--- config.mk ---
export PLATFORM = ihp-sg13g2
export DESIGN_NAME = writeback_unit
export DESIGN_NICKNAME = d
export VERILOG_FILES = /design/src/rtl/wb_pkg.sv /design/src/rtl/load_extend.sv /design/src/rtl/writeback_unit.sv
export SDC_FILE = /design/constraint.sdc
export NUM_CORES = 1
export LEC_CHECK = 0
export BUFFER_PORTS_ARGS = -buffer_cell sg13g2_buf_2
export CORE_MARGIN = 24
export CORE_UTILIZATION = 24
export DETAILED_ROUTE_END_ITERATION = 7
export PLACE_DENSITY = 0.38
export SKIP_LAST_GASP = 1
export SLEW_MARGIN = 10
export SYNTH_ARGS = -nofsm -noshare
export SYNTH_HDL_FRONTEND = slang
export SYNTH_SLANG_ARGS = --single-unit
--- constraint.sdc ---
create_clock -name clk -period 5.9 [get_ports clk]
set_input_delay 1.475 -clock clk [delete_from_list [all_inputs] [get_ports clk]]
set_output_delay 1.475 -clock clk [all_outputs]
set_load 0.01 [all_outputs]
--- src/rtl/wb_pkg.sv ---
// Shared definitions for the write-back stage: source selects, load types,
// FSM state encoding and the byte-offset width helper.
package wb_pkg;

    // Write-back source select; 2'b11 falls back to the ALU result.
    localparam logic [1:0] WB_ALU = 2'b00;
    localparam logic [1:0] WB_MEM = 2'b01;
    localparam logic [1:0] WB_PC4 = 2'b10;

    // Load type encodings carried in funct3.
    localparam logic [2:0] F3_LB  = 3'b000;
    localparam logic [2:0] F3_LH  = 3'b001;
    localparam logic [2:0] F3_LW  = 3'b010;
    localparam logic [2:0] F3_LD  = 3'b011;
    localparam logic [2:0] F3_LBU = 3'b100;
    localparam logic [2:0] F3_LHU = 3'b101;
    localparam logic [2:0] F3_LWU = 3'b110;

    typedef enum logic [1:0] {
        ST_IDLE   = 2'd0,
        ST_WAIT   = 2'd1,
        ST_COMMIT = 2'd2
    } wb_state_t;

    // Width of the byte offset inside one XLEN-wide memory word.
    function automatic int off_width(input int xlen);
        return $clog2(xlen / 8);
    endfunction

endpackage

--- src/rtl/load_extend.sv ---
// Extracts a byte, halfword or word from a memory read word at a given byte
// offset and sign- or zero-extends it to the full datapath width.
module load_extend
    import wb_pkg::*;
#(
    parameter int XLEN = 32
) (
    input  logic [XLEN-1:0]              word,
    input  logic [2:0]                   funct3,
    input  logic [off_width(XLEN)-1:0]   offset,
    output logic [XLEN-1:0]              value
);

    localparam int OFF_W = off_width(XLEN);

    logic [OFF_W-1:0] off_half;
    logic [OFF_W-1:0] off_word;
    logic [7:0]       byte_v;
    logic [15:0]      half_v;
    logic [31:0]      word_v;

    // Round the offset down to the access size and pick the addressed lanes.
    always_comb begin
        off_half = offset & ~OFF_W'(1);
        off_word = offset & ~OFF_W'(3);
        byte_v   = word[{offset, 3'b000} +: 8];
        half_v   = word[{off_half, 3'b000} +: 16];
        word_v   = word[{off_word, 3'b000} +: 32];
    end

    // Extend the selected lane according to the load type; LD and unknown
    // codes pass the whole word through.
    always_comb begin
        value = word;
        case (funct3)
            F3_LB: begin
                value      = {XLEN{byte_v[7]}};
                value[7:0] = byte_v;
            end
            F3_LBU: begin
                value      = '0;
                value[7:0] = byte_v;
            end
            F3_LH: begin
                value       = {XLEN{half_v[15]}};
                value[15:0] = half_v;
            end
            F3_LHU: begin
                value       = '0;
                value[15:0] = half_v;
            end
            F3_LW: begin
                value       = {XLEN{word_v[31]}};
                value[31:0] = word_v;
            end
            F3_LWU: begin
                value       = '0;
                value[31:0] = word_v;
            end
            F3_LD: begin
                value = word;
            end
            default: begin
                value = word;
            end
        endcase
    end

endmodule

--- src/rtl/writeback_unit.sv ---
// Write-back stage: registers the MEM-stage bundle, waits for late load data
// with a bounded stall, supports flush, and counts retired instructions.
module writeback_unit
    import wb_pkg::*;
#(
    parameter int XLEN       = 32,
    parameter int REG_ADDR_W = 5,
    parameter int WAIT_LIMIT = 16,
    parameter int CNT_W      = 64
) (
    input  logic                        clk,
    input  logic                        rst,
    input  logic                        in_valid,
    input  logic                        flush,
    input  logic                        mem_done,
    input  logic [XLEN-1:0]             data_mem,
    input  logic [XLEN-1:0]             result_alu,
    input  logic [XLEN-1:0]             pc_plus4,
    input  logic [1:0]                  in_WbSel,
    input  logic                        in_RegWrite,
    input  logic [REG_ADDR_W-1:0]       in_RegDest,
    input  logic                        in_PCSrc,
    input  logic [2:0]                  in_funct3,
    input  logic [off_width(XLEN)-1:0]  in_addr_lo,
    output logic                        stall_req,
    output logic                        out_valid,
    output logic [XLEN-1:0]             data_wb,
    output logic                        out_RegWrite,
    output logic [REG_ADDR_W-1:0]       out_RegDest,
    output logic                        out_PCSrc,
    output logic                        err_timeout,
    output logic [CNT_W-1:0]            instret
);

    localparam int OFF_W  = off_width(XLEN);
    // The counter only needs to reach WAIT_LIMIT-1; the timeout fires there.
    localparam int WCNT_W = (WAIT_LIMIT < 2) ? 1 : $clog2(WAIT_LIMIT);

    wb_state_t state;
    wb_state_t state_next;

    logic [1:0]            held_wbsel;
    logic                  held_regwrite;
    logic [REG_ADDR_W-1:0] held_regdest;
    logic                  held_pcsrc;
    logic [2:0]            held_funct3;
    logic [OFF_W-1:0]      held_addr_lo;
    logic [XLEN-1:0]       held_alu;
    logic [XLEN-1:0]       held_pc4;
    logic [XLEN-1:0]       held_mem;

    logic [WCNT_W-1:0]     wait_cnt;
    logic [CNT_W-1:0]      instret_q;
    logic                  err_q;

    logic                  can_capture;
    logic                  capture_is_load;
    logic                  timeout_hit;
    logic                  drop_load;
    logic                  latch_mem;
    logic [XLEN-1:0]       load_val;

    // Decode the capture and late-data conditions used by the FSM and registers.
    always_comb begin
        can_capture     = (state != ST_WAIT) && in_valid && !flush;
        capture_is_load = (in_WbSel == WB_MEM);
        timeout_hit     = (WAIT_LIMIT != 0) && (wait_cnt == WCNT_W'(WAIT_LIMIT - 1));
        latch_mem       = (can_capture && capture_is_load && mem_done)
                       || ((state == ST_WAIT) && mem_done && !flush);
    end

    // Next-state logic: flush beats both capture and a late mem_done.
    always_comb begin
        state_next = state;
        drop_load  = 1'b0;
        case (state)
            ST_IDLE, ST_COMMIT: begin
                if (can_capture) begin
                    if (capture_is_load && !mem_done) begin
                        state_next = ST_WAIT;
                    end else begin
                        state_next = ST_COMMIT;
                    end
                end else begin
                    state_next = ST_IDLE;
                end
            end
            ST_WAIT: begin
                if (flush) begin
                    state_next = ST_IDLE;
                end else if (mem_done) begin
                    state_next = ST_COMMIT;
                end else if (timeout_hit) begin
                    state_next = ST_IDLE;
                    drop_load  = 1'b1;
                end else begin
                    state_next = ST_WAIT;
                end
            end
            default: begin
                state_next = ST_IDLE;
            end
        endcase
    end

    // State register; reset returns to IDLE at once, even in the middle of a wait.
    always_ff @(posedge clk or posedge rst) begin
        if (rst) begin
            state <= ST_IDLE;
        end else begin
            state <= state_next;
        end
    end

    // Hold the instruction bundle for the cycle(s) until it commits.
    always_ff @(posedge clk or posedge rst) begin
        if (rst) begin
            held_wbsel    <= WB_ALU;
            held_regwrite <= 1'b0;
            held_regdest  <= '0;
            held_pcsrc    <= 1'b0;
            held_funct3   <= '0;
            held_addr_lo  <= '0;
            held_alu      <= '0;
            held_pc4      <= '0;
        end else if (can_capture) begin
            held_wbsel    <= in_WbSel;
            held_regwrite <= in_RegWrite;
            held_regdest  <= in_RegDest;
            held_pcsrc    <= in_PCSrc;
            held_funct3   <= in_funct3;
            held_addr_lo  <= in_addr_lo;
            held_alu      <= result_alu;
            held_pc4      <= pc_plus4;
        end
    end

    // Latch the raw load word when it arrives, in the capture cycle or during WAIT.
    always_ff @(posedge clk or posedge rst) begin
        if (rst) begin
            held_mem <= '0;
        end else if (latch_mem) begin
            held_mem <= data_mem;
        end
    end

    // Count cycles spent in WAIT; cleared whenever the FSM is elsewhere.
    always_ff @(posedge clk or posedge rst) begin
        if (rst) begin
            wait_cnt <= '0;
        end else if (state == ST_WAIT) begin
            wait_cnt <= wait_cnt + WCNT_W'(1);
        end else begin
            wait_cnt <= '0;
        end
    end

    // Retired-instruction counter, advancing once per commit cycle.
    always_ff @(posedge clk or posedge rst) begin
        if (rst) begin
            instret_q <= '0;
        end else if (state == ST_COMMIT) begin
            instret_q <= instret_q + CNT_W'(1);
        end
    end

    // Timeout pulse is raised for the cycle right after the load is dropped.
    always_ff @(posedge clk or posedge rst) begin
        if (rst) begin
            err_q <= 1'b0;
        end else begin
            err_q <= drop_load;
        end
    end

    load_extend #(
        .XLEN(XLEN)
    ) u_load_extend (
        .word   (held_mem),
        .funct3 (held_funct3),
        .offset (held_addr_lo),
        .value  (load_val)
    );

    // Drive the register-file side from the held bundle only while committing.
    always_comb begin
        stall_req    = (state == ST_WAIT);
        out_valid    = 1'b0;
        out_RegWrite = 1'b0;
        out_RegDest  = '0;
        out_PCSrc    = 1'b0;
        data_wb      = '0;
        err_timeout  = err_q;
        if (state == ST_COMMIT) begin
            out_valid    = 1'b1;
            out_RegWrite = held_regwrite && (held_regdest != '0);
            out_RegDest  = held_regdest;
            out_PCSrc    = held_pcsrc;
            case (held_wbsel)
                WB_ALU:  data_wb = held_alu;
                WB_MEM:  data_wb = load_val;
                WB_PC4:  data_wb = held_pc4;
                default: data_wb = held_alu;
            endcase
        end
    end

    // The visible count already includes the instruction committing this cycle.
    assign instret = instret_q + CNT_W'(state == ST_COMMIT);

endmodule

Word level (Yosys, flattened, before mapping)
Index checks and enable logic that the tools add are counted.
{ "classes": {"add_sub_neg": 3, "eq_ne": 10, "n_shift": 2, "mux": 18, "n_reduce_logical": 15} }
{ "op_table": {"columns": ["cell", "n"], "rows": [
  ["$pmux 32 s4", 1],
  ["$add 64x1->64", 1],
  ["$add 64x1->64 const B", 1],
  ["$pmux 32 s2", 1],
  ["$mux 32", 1],
  ["$shiftx 32x6->16", 1],
  ["$shiftx 32x6->8", 1],
  ["$logic_and 1x1->1", 8],
  ["$mux 1", 8],
  ["$mux 2", 4],
  ["$eq 2x1->1 const B", 3],
  ["$eq 3x3->1 const B", 2],
  ["$mux 5", 1],
  ["$reduce_bool 5->1", 1],
  ["$add 4x1->4 const B", 1],
  ["$eq 2x2->1 const B", 2],
  ["$eq 4x4->1 const B", 1],
  ["$mux 4", 1],
  ["$pmux 2 s2", 1],
  ["$eq 3x1->1 const B", 1],
  ["$logic_not 3->1", 1],
  ["$logic_not 1->1", 2],
  ["$logic_not 2->1", 1],
  ["$ne 2x1->1 const B", 1],
  ["other kinds (2)", 2]
]} }
{ "word_totals": {"regBits": 181, "output_inout_bits": 106, "wordCells": 61} }

Depth between registers and ports, before layout
Gate-level depths: netlist (run 1).
{ "logic_depth": {"ltp_word": 6, "depth_mapped": 8, "depth_no_buf": 5} }

Modules after synthesis
Synthesis (run 1) repeated with hierarchy kept, for this count alone.
{ "hier_totals": {"cells_unflattened": 927, "hier_area_um2": 17350.5} }
{ "modules_own_cells": {"columns": ["module", "instances", "cells_per_inst", "area_per_inst_um2", "seq_area_each_um2"], "rows": [
  ["writeback_unit", 1, 804, 16151.8, 8867.0],
  ["load_extend", 1, 123, 1198.7, 0.0]
]} }

Least setup slack after synthesis (run 1)
No wires, ideal clock.
{ "synth_timing": {"path_type": "flip-flop to output port", "from": "reg instret_q[0]", "to": "out instret[48]", "arrival_ns": 1.207, "required_ns": 4.425, "slack_ns": 3.218, "path_stages_with_launch": 9, "path_buffers": 3, "path_cell_list": "dfrbpq_1 buf_4 nand2_1 nor4_2 buf_4 nand4_1 buf_2 nor4_2 xor2_1"} }
{ "synth_between": {"elab_chain_len": 1} }
{ "synth_rtl": {"columns": ["item", "line_no", "text"], "rows": [
  ["start: declaration", "writeback_unit.sv:53", "logic [CNT_W-1:0] instret_q;"],
  ["start signal: assignment", "writeback_unit.sv:163", "instret_q <= instret_q + CNT_W'(1);"],
  ["$add 64x1->64", "writeback_unit.sv:209", "assign instret = instret_q + CNT_W'(state == ST_COMMIT);"],
  ["end: declaration", "writeback_unit.sv:32", "output logic [CNT_W-1:0] instret"]
]} }
Every way passes these cells.

Worst setup path in the final report (run 1)
{ "layout_timing": {"from": "reg state[0]", "to": "out instret[48]"} }
{ "layout_between": {"elab_chain_len": 2} }
{ "layout_rtl": {"columns": ["item", "line_no", "text"], "rows": [
  ["start: declaration", "writeback_unit.sv:39", "wb_state_t state;"],
  ["start signal: assignment", "writeback_unit.sv:111", "state <= state_next;"],
  ["$eq 2x2->1", "writeback_unit.sv:209", null],
  ["$add 64x1->64", "writeback_unit.sv:209", null]
]} }
Every way passes these cells.

==> impl_metrics.py, run 1 <==
metrics = {
    "sta": {
        "fmax_mhz": 268,
        "finClkSkew_ps": 6.79,
        "drv_fanout": 1,
        "finalCritPeriodShare_pct": 63.4,
        "maxSlewHeadroom_pct": 75.4,
        "setup_tns_ps": 0,
        "period_needed_ps": 3740,
        "finalMaxSlewViolations": 0,
        "worst_pin_slew_ps": 617,
        "hold_violations": 0,
        "finalSetupViolCount": 0,
        "grt_setup_unrepaired": "no",
    },
    "yosys": {
        "synth_cell_types": 30,
        "yosysMostFrequentCell": "dfrbpq_1",
        "synthCells": 888,
        "synthTopCellsByCount": "dfrbpq_1, mux2_1, o21ai_1",
        "ys_warn_count": 1,
        "synth_area_leader_cell": "dfrbpq_1",
        "syn-mean-instance-area_sq_um": 18.8,
        "syn-num-nets": 1003,
        "syn_area_sq_um": 16700,
        "ys_ff_latch": 181,
        "ys_seq_area_share_pct": 53.2,
        "netlist.area_leader.share_pct": 53.2,
        "ys_top_cells_by_area": "dfrbpq_1, mux2_1, xnor2_1",
        "synth_flop_cell": "dfrbpq_1",
    },
    "clocking": {
        "root_buffer": "buf_8",
        "clk_pin_slew_ps": 30,
        "cts_buffers": 49,
        "clk_latency_ps": 390,
        "htree_levels": 5,
        "cts_tree": "done",
        "cts.sinks": 181,
        "clock_path_buffers": 3,
        "holdBufCountCts": 0,
        "cts_setup_buffers": 0,
        "cts_resized": 0,
    },
    "setup_path": {
        "cp.arrival_ps": 2260,
        "critPathCaptureType": "primary output",
        "cp_max_fo": 7,
        "crit_required_ps": 4430,
        "startpoint_type": "register",
        "critPathKind": "register to primary output",
    },
    "layout": {
        "fin_area_sq_um": 20300,
        "n_antenna_cell": 0,
        "seq_area_sq_um": 8870,
        "fin_util_pct": 29.6,
        "layout-drive-gt1-share_pct": 23.4,
        "n_fill_cell": 4562,
        "area.growth.synth_to_final_pct": 21.8,
        "multi_input_area_sq_um": 7000,
        "fin_nets": 1296,
    },
    "detailed_routing": {
        "vias": 7333,
        "route.metal4.wl_um": 614,
        "dr_wl_metal3_um": 22800,
        "routed_wl_um": 45300,
        "metal2Wirelength_um": 21800,
        "maxUsedRoutingLayer": "Metal4",
        "drt_first_pass_iters": 4,
        "wl_per_cell_um": 38.0,
        "drc": 0,
        "ant_nets": 0,
        "vias_per_cell": 6.16,
        "drtIter0Drc": 332,
    },
    "grt": {
        "grt_pass1_wl_um": 64900,
        "grt_pass1_vias": 8042,
        "antenna_found_initial": 0,
        "globalRouteOverflowTotal": 0,
        "grt_use_total_pct": 6.12,
        "grt_max_degree": 17,
    },
    "die": {
        "die-width_um": 311,
        "core_sq_um": 68600,
        "floorplan.initialDensity_pct": 24.3,
        "tapCellCount": 0,
        "dieHeight_um": 311,
        "ios": 221,
        "dieArea_sq_um": 97000,
        "num_rows": 69,
    },
    "outcome": {
        "violations": "fanout limit",
        "outcome": "complete, but fails checks",
    },
    "worst_hold_path": {
        "hold_path.class": "register to register",
    },
    "place": {
        "post_dp_cell_area_sq_um": 18700,
        "hpwl_um": 36700,
        "gp_congestion": 0.530,
        "port_buffers": 220,
    },
    "pwr": {
        "leakage_nw": 3140,
        "power_density_nw_per_um2": 176,
        "vdd_drop_max_mv": 5.66,
    },
    "run": {
        "max_cap_viol_count": 0,
    },
}
==> metrics by stage <==
step / total power, mW / hold WS, ps / setup slack [ps] / std cells
after floorplan: 2.20 / 276 / 1140 / 888
after global placement: 2.37 / 289 / 2490 / 1130
after detailed placement: 2.37 / 286 / 2380 / 1130
after CTS: 3.61 / 296 / 1950 / 1190
after global routing: 3.72 / 313 / 1790 / 1190
final: 3.57 / 294 / 2160 / 1190
==> where the power goes <==
group | internal, mW | total [mW] | switching (mW)
clock network | 0.812 | 1.23 | 0.415
registers | 1.84 | 1.92 | 0.0775
logic | 0.201 | 0.421 | 0.220
==> logic make-up after synthesis <==
logic type / after synthesis / share of synthesized area [%]
xor gates and xnor gates: 86 / 7.50
DFF: 181 / 53.2
AOI/OAI and AO/OA: 154 / 8.81
muxes: 114 / 12.4
and+or+nand+nor: 249 / 13.3
buffers and inverters: 104 / 4.71
==> final timing paths <==
check,start,endpoint,slack (ps),depth (start not counted)
max,state[0]$_DFF_PP0_,instret[48],2160,6
min,instret_q[63]$_DFFE_PP0P_,instret_q[63]$_DFFE_PP0P_,290,1
max reg2reg,state[0]$_DFF_PP0_,held_alu[27]$_DFFE_PP0P_,3670,8
min reg2reg,instret_q[63]$_DFFE_PP0P_,instret_q[63]$_DFFE_PP0P_,290,1
max in group asynchronous,rst,held_pc4[25]$_DFFE_PP0P_,3340,6
min in group asynchronous,rst,instret_q[39]$_DFFE_PP0P_,1470,2
==> routing by layer <==
layer	vias to the layer above	track usage, %
Metal1	3799	-
Metal2	3454	13.7
Metal3	80	11.0
Metal4	0	0.0349
Metal5	-	0
==> critical path: stages, from the launching register on <==
cell      delay, ps
dfrbpq_1        200
nand2b_1        230
nor4_2          410
nand4_1         560
nor4_2          220
xor2_1          150
buf_2           110
==> cell type report <==
| class | count | area share, % |
|---|---|---|
| Timing Repair Buffer | 308 | 13.0 |
| Clock inverter | 11 | 0.295 |
| Multi-Input combinational cell | 603 | 34.5 |
| Inverter | 38 | 1.02 |
| Sequential cell | 181 | 43.7 |
| Clock buffer | 49 | 7.42 |
==> layout by cell type, fill, tap and decap left out <==
cell type	instances
buf_2	221
dfrbpq_1	181
mux2_1	114
o21ai_1	104
buf_1	87
xnor2_1	65
nand2_1	64
inv_1	49
nor2_1	35
buf_8	33
nand3_1	31
nor3_1	31
a21oi_1	29
nand4_1	23
xor2_1	21
nand2b_1	19
buf_16	16
and2_1	12
a22oi_1	12
nor4_1	10
a221oi_1	7
or2_1	6
and3_1	4
nor2_2	3
nor2b_1	3
nor4_2	2
nor3_2	2
and4_1	2
nand3b_1	2
a21oi_2	2
==> flip-flops by register name (all words and copies together) (netlist names) <==
| signal | flops |
|---|---|
| instret_q | 64 |
| held_alu | 32 |
| held_mem | 32 |
| held_pc4 | 32 |
| held_regdest | 5 |
| wait_cnt | 4 |
| held_funct3 | 3 |
| held_addr_lo | 2 |
| held_wbsel | 2 |
| state | 2 |
| err_timeout | 1 |
| held_pcsrc | 1 |
| held_regwrite | 1 |
(Power assumes the default switching activity.)
==> run 2, diff against run 1 <==
==> constraint.sdc (replaced) <==
create_clock -name clk -period 3.45 [get_ports clk]
set_input_delay 0.8625 -clock clk [delete_from_list [all_inputs] [get_ports clk]]
set_output_delay 0.8625 -clock clk [all_outputs]
set_load 0.01 [all_outputs]
==> impl_metrics.py, run 2 (synthesis gave the netlist of run 1 again) <==
metrics = {
    "outcome": {
        "outcome": "complete, but fails checks",
        "violations": "fanout limit",
    },
    "place": {
        "hpwl_um": 37000,
        "port_buffers": 220,
        "gp_congestion": 0.532,
        "place_ws_ps": 720,
    },
    "die": {
        "num_rows": 69,
        "tapCellCount": 0,
        "core_sq_um": 68600,
        "floorplan.initialDensity_pct": 24.3,
        "dieArea_sq_um": 97000,
        "ios": 221,
        "die-width_um": 311,
        "dieHeight_um": 311,
    },
    "worst_hold_path": {
        "hold_path_startpoint": "instret_q[63]$_DFFE_PP0P_",
        "min_to": "instret_q[63]$_DFFE_PP0P_",
        "hold_depth": 1,
        "hold_path.class": "register to register",
    },
    "setup_path": {
        "crit_required_ps": 2590,
        "critPathCaptureType": "primary output",
        "rr_worst_depth": 8,
        "cpMaxStageDelayCell": "nand4_1",
        "r2r_slack_ps": 1650,
        "cp_cell_sequence": "nand3_1 > nor4_1 > nand4_1 > buf_1 > nor4_1 > xor2_1 > buf_2",
        "cp.arrival_ps": 2130,
        "cp_max_fo": 6,
        "crit_top_cell": "nor4_1",
        "rr_startpoint": "state[0]$_DFF_PP0_",
        "critPathKind": "register to primary output",
        "cpPeakStageDelay_ps": 380,
        "reg2reg_to": "held_pc4[10]$_DFFE_PP0P_",
        "startpoint_type": "register",
    },
    "clocking": {
        "cts_buffers": 49,
        "cts.sinks": 181,
        "root_buffer": "buf_8",
        "cts_resized": 0,
        "clk_latency_ps": 390,
        "cts_tree": "done",
        "clk_pin_slew_ps": 30,
        "clock_path_buffers": 3,
        "holdBufCountCts": 0,
        "cts_setup_buffers": 0,
        "htree_levels": 5,
    },
    "layout": {
        "area.growth.synth_to_final_pct": 22.1,
        "top_register": "instret_q",
        "fin_nets": 1302,
        "most-common-layout-cells": "buf_2, dfrbpq_1, mux2_1",
        "largest_reg_flops": 64,
        "layout-drive-gt1-share_pct": 23.6,
        "n_fill_cell": 4577,
        "layout_commonest_cell": "buf_2",
        "n_antenna_cell": 0,
    },
    "detailed_routing": {
        "vias": 7367,
        "drc": 0,
        "routed_wl_um": 45500,
        "ant_nets": 0,
        "drt_first_pass_iters": 4,
        "vias_per_cell": 6.16,
        "drtIter0Drc": 299,
        "wl_per_cell_um": 38.0,
    },
    "sta": {
        "grt_setup_unrepaired": "no",
        "finalCritPeriodShare_pct": 86.8,
        "timing.hold.ws_ps": 288,
        "setup_tns_ps": 0,
        "hold_violations": 0,
        "finalMaxSlewViolations": 0,
        "maxSlewHeadroom_pct": 79.7,
        "period_needed_ps": 2990,
        "fin_ws_ps": 456,
        "fmax_mhz": 334,
        "worst_pin_slew_ps": 510,
        "finalSetupViolCount": 0,
        "drv_fanout": 1,
        "finClkSkew_ps": 17.8,
    },
    "grt": {
        "antenna_found_initial": 0,
        "grt_max_degree": 17,
        "grt_use_total_pct": 6.12,
        "globalRouteOverflowTotal": 0,
        "grt_pass1_vias": 8232,
        "grt_pass1_wl_um": 65000,
    },
    "pwr": {
        "leakage_nw": 3130,
        "power_density_nw_per_um2": 301,
        "vdd_drop_max_mv": 2.63,
    },
    "run": {
        "max_cap_viol_count": 0,
    },
}
run 2: how the worst max path moves through the flow:
stage | from | endpoint | slack [ps]
2_1_floorplan | rst | err_timeout$_DFF_PP0_ | 820
3_3_place_gp | instret_q[0]$_DFFE_PP0P_ | instret[48] | 830
3_5_place_dp | instret_q[0]$_DFFE_PP0P_ | instret[48] | 720
4_1_cts | instret_q[0]$_DFFE_PP0P_ | instret[48] | 290
5_1_grt | instret_q[0]$_DFFE_PP0P_ | instret[48] | 60
6_report | instret_q[29]$_DFFE_PP0P_ | instret[53] | 460
run 2: routing by layer:
metal | up-vias | wire length [um] | GRT usage, %
Metal1 | 3823 | - | -
Metal2 | 3448 | 21900 | 13.4
Metal3 | 96 | 22900 | 11.3
Metal4 | 0 | 638 | 0
Metal5 | - | 0 | 0
run 2: power by group:
| group | switching (mW) | internal, mW |
|---|---|---|
| sequential | 0.131 | 3.15 |
| clock | 0.710 | 1.39 |
| combinational | 0.385 | 0.345 |
run 2: area by class of cell:
type	instances	area, sq um	share of cell area (%)
multi-input cells	603	7000	34.4
repair buffers	314	2680	13.2
flip-flops and latches	181	8870	43.6
clock buffers	49	1500	7.40
clock inverters	11	59.9	0.295
inverters	38	209	1.03
run 2: metrics by stage:
stage / power (mW) / util [%] / instances / area (sq um)
floorplan: 3.74 / - / 888 / 16700
global placement: 4.05 / 27.3 / 1136 / 18800
detailed placement: 4.05 / 27.3 / 1136 / 18800
CTS: 6.17 / 29.6 / 1196 / 20300
global route: 6.37 / 29.6 / 1196 / 20300
finish: 6.11 / 29.6 / 1196 / 20300
run 2: worst max-delay path: cells and delay by family, from the launching register on:
family	cells	cell delay, ps
xor+xnor	1	160
buf+inv	2	290
flops	1	240
simple gates	4	1060
==> run 3, diff against run 2 <==
==> constraint.sdc (replaced) <==
create_clock -name clk -period 3.45 [get_ports clk]
set_input_delay 0.345 -clock clk [delete_from_list [all_inputs] [get_ports clk]]
set_output_delay 0.345 -clock clk [all_outputs]
set_load 0.01 [all_outputs]
==> impl_metrics.py, run 3 (synthesis gave the netlist of run 1 again) <==
metrics = {
    "die": {
        "tapCellCount": 0,
        "dieHeight_um": 311,
        "die-width_um": 311,
        "floorplan.initialDensity_pct": 24.3,
        "core_sq_um": 68600,
        "num_rows": 69,
        "dieArea_sq_um": 97000,
        "ios": 221,
    },
    "clocking": {
        "cts_setup_buffers": 0,
        "cts.sinks": 181,
        "cts_tree": "done",
        "cts_buffers": 49,
        "cts_resized": 0,
        "holdBufCountCts": 0,
        "clock_path_buffers": 3,
        "htree_levels": 5,
        "clk_latency_ps": 390,
        "clk_pin_slew_ps": 30,
        "root_buffer": "buf_8",
    },
    "worst_hold_path": {
        "hold_path_startpoint": "flush",
        "hold_path.class": "input pin to register",
        "hold_depth": 2,
        "min_to": "state[1]$_DFF_PP0_",
    },
    "setup_path": {
        "critPathCaptureType": "primary output",
        "cp.arrival_ps": 2280,
        "r2r_slack_ps": 1520,
        "cpMaxStageDelayCell": "nor4_2",
        "cp_max_fo": 8,
        "rr_worst_depth": 6,
        "cp_cell_sequence": "nand2b_1 > nor4_2 > buf_1 > nand3_1 > nor3_1 > xor2_1 > buf_2",
        "critPathKind": "register to primary output",
        "cpPeakStageDelay_ps": 400,
        "startpoint_type": "register",
        "rr_startpoint": "state[0]$_DFF_PP0_",
        "crit_required_ps": 3110,
        "reg2reg_to": "instret_q[24]$_DFFE_PP0P_",
    },
    "sta": {
        "finalCritPeriodShare_pct": 76.2,
        "worst_pin_slew_ps": 625,
        "finalMaxSlewViolations": 0,
        "setup_tns_ps": 0,
        "drv_fanout": 1,
        "finClkSkew_ps": 8.90,
        "period_needed_ps": 2630,
        "finalSetupViolCount": 0,
        "maxSlewHeadroom_pct": 75.1,
        "hold_violations": 0,
        "fmax_mhz": 381,
        "grt_setup_unrepaired": "no",
    },
    "detailed_routing": {
        "route.metal4.wl_um": 428,
        "dr_wl_metal3_um": 22900,
        "drc": 0,
        "drt_first_pass_iters": 4,
        "vias_per_cell": 6.10,
        "routed_wl_um": 45100,
        "drtIter0Drc": 324,
        "wl_per_cell_um": 37.9,
        "metal2Wirelength_um": 21800,
        "vias": 7261,
        "ant_nets": 0,
    },
    "place": {
        "port_buffers": 220,
        "gp_congestion": 0.533,
        "hpwl_um": 36700,
        "dp.cells": 1131,
    },
    "pwr": {
        "p_clk_share_pct": 34.4,
        "combPwrFrac_pct": 11.8,
        "vdd_drop_max_mv": 4.78,
        "netSwitchingPower_mw": 1.21,
        "switching_share_pct": 19.9,
        "leakage_nw": 3130,
        "internal_power_mw": 4.88,
        "power_mw": 6.10,
        "power_density_nw_per_um2": 301,
        "p_seq_share_pct": 53.8,
    },
    "outcome": {
        "violations": "fanout limit",
        "outcome": "complete, but fails checks",
    },
    "layout": {
        "most-common-layout-cells": "buf_2, dfrbpq_1, mux2_1",
        "largest_reg_flops": 64,
        "layout-drive-gt1-share_pct": 23.8,
        "n_fill_cell": 4600,
        "instances_no_fill": 1191,
        "multi_input_area_sq_um": 7000,
        "n_antenna_cell": 0,
        "top_register": "instret_q",
        "fin_nets": 1297,
        "layout_commonest_cell": "buf_2",
        "area.growth.synth_to_final_pct": 21.8,
        "seq_area_sq_um": 8870,
    },
    "run": {
        "max_cap_viol_count": 0,
    },
    "grt": {
        "grt_pass1_wl_um": 64600,
        "grt_use_total_pct": 6.09,
        "antenna_found_initial": 0,
        "grt_max_degree": 17,
        "globalRouteOverflowTotal": 0,
        "grt_pass1_vias": 8099,
    },
}
==> run 3: cell types whose count changed in the layout (fill, tap and decap cells not counted) <==
| cell | delta |
|---|---|
| buf_2 | +1 |
| buf_1 | -6 |
==> run 3: power by group through the flow <==
stage / Sequential (mW) / Combinational, mW / Clock (mW)
after floorplan: 3.25 / 0.486 / 0
after global placement: 3.31 / 0.743 / 0
after detailed placement: 3.31 / 0.740 / 0
after CTS: 3.28 / 0.743 / 2.13
after global routing: 3.30 / 0.814 / 2.23
final: 3.28 / 0.722 / 2.10
==> run 3: routing by layer <==
metal | global-route usage (%) | share of wire, % | vias to the layer above
Metal1 | - | - | 3804
Metal2 | 13.4 | 48 | 3386
Metal4 | 0 | 0.95 | 0
Metal3 | 11.1 | 51 | 71
Metal5 | 0 | 0 | -
==> run 3: through the flow <==
| step | setup slack, ps | utilization (%) | area, sq um | hold WS [ps] |
|---|---|---|---|---|
| 2_1_floorplan | 1330 | - | 16700 | 276 |
| 3_3_place_gp | 1220 | 27.3 | 18700 | 284 |
| 3_5_place_dp | 1120 | 27.3 | 18700 | 289 |
| 4_1_cts | 680 | 29.6 | 20300 | 78.2 |
| 5_1_grt | 475 | 29.6 | 20300 | 77.1 |
| 6_report | 823 | 29.6 | 20300 | 113 |
==> run 3: cell type report <==
class | count | share of cell area (%)
Clock inverter | 11 | 0.295
Inverter | 38 | 1.03
Timing Repair Buffer | 309 | 13.1
Sequential cell | 181 | 43.7
Multi-Input combinational cell | 603 | 34.5
Clock buffer | 49 | 7.41
==> run 3: critical path: cells and delay by family (launching register included) <==
kind                      cells  cell delay [ps]
buffers and inverters         2              370
and+or+nand+nor               4             1190
DFF                           1              200
xor gates and xnor gates      1              150
==> run 3: worst max path at each step <==
stage,end,depth (start not counted),from
5_1_grt,instret[48],6,state[0]$_DFF_PP0_
6_report,instret[20],7,state[0]$_DFF_PP0_
3_3_place_gp,instret[48],6,state[0]$_DFF_PP0_
4_1_cts,instret[48],6,state[0]$_DFF_PP0_
3_5_place_dp,instret[48],6,state[0]$_DFF_PP0_
2_1_floorplan,err_timeout$_DFF_PP0_,1,rst
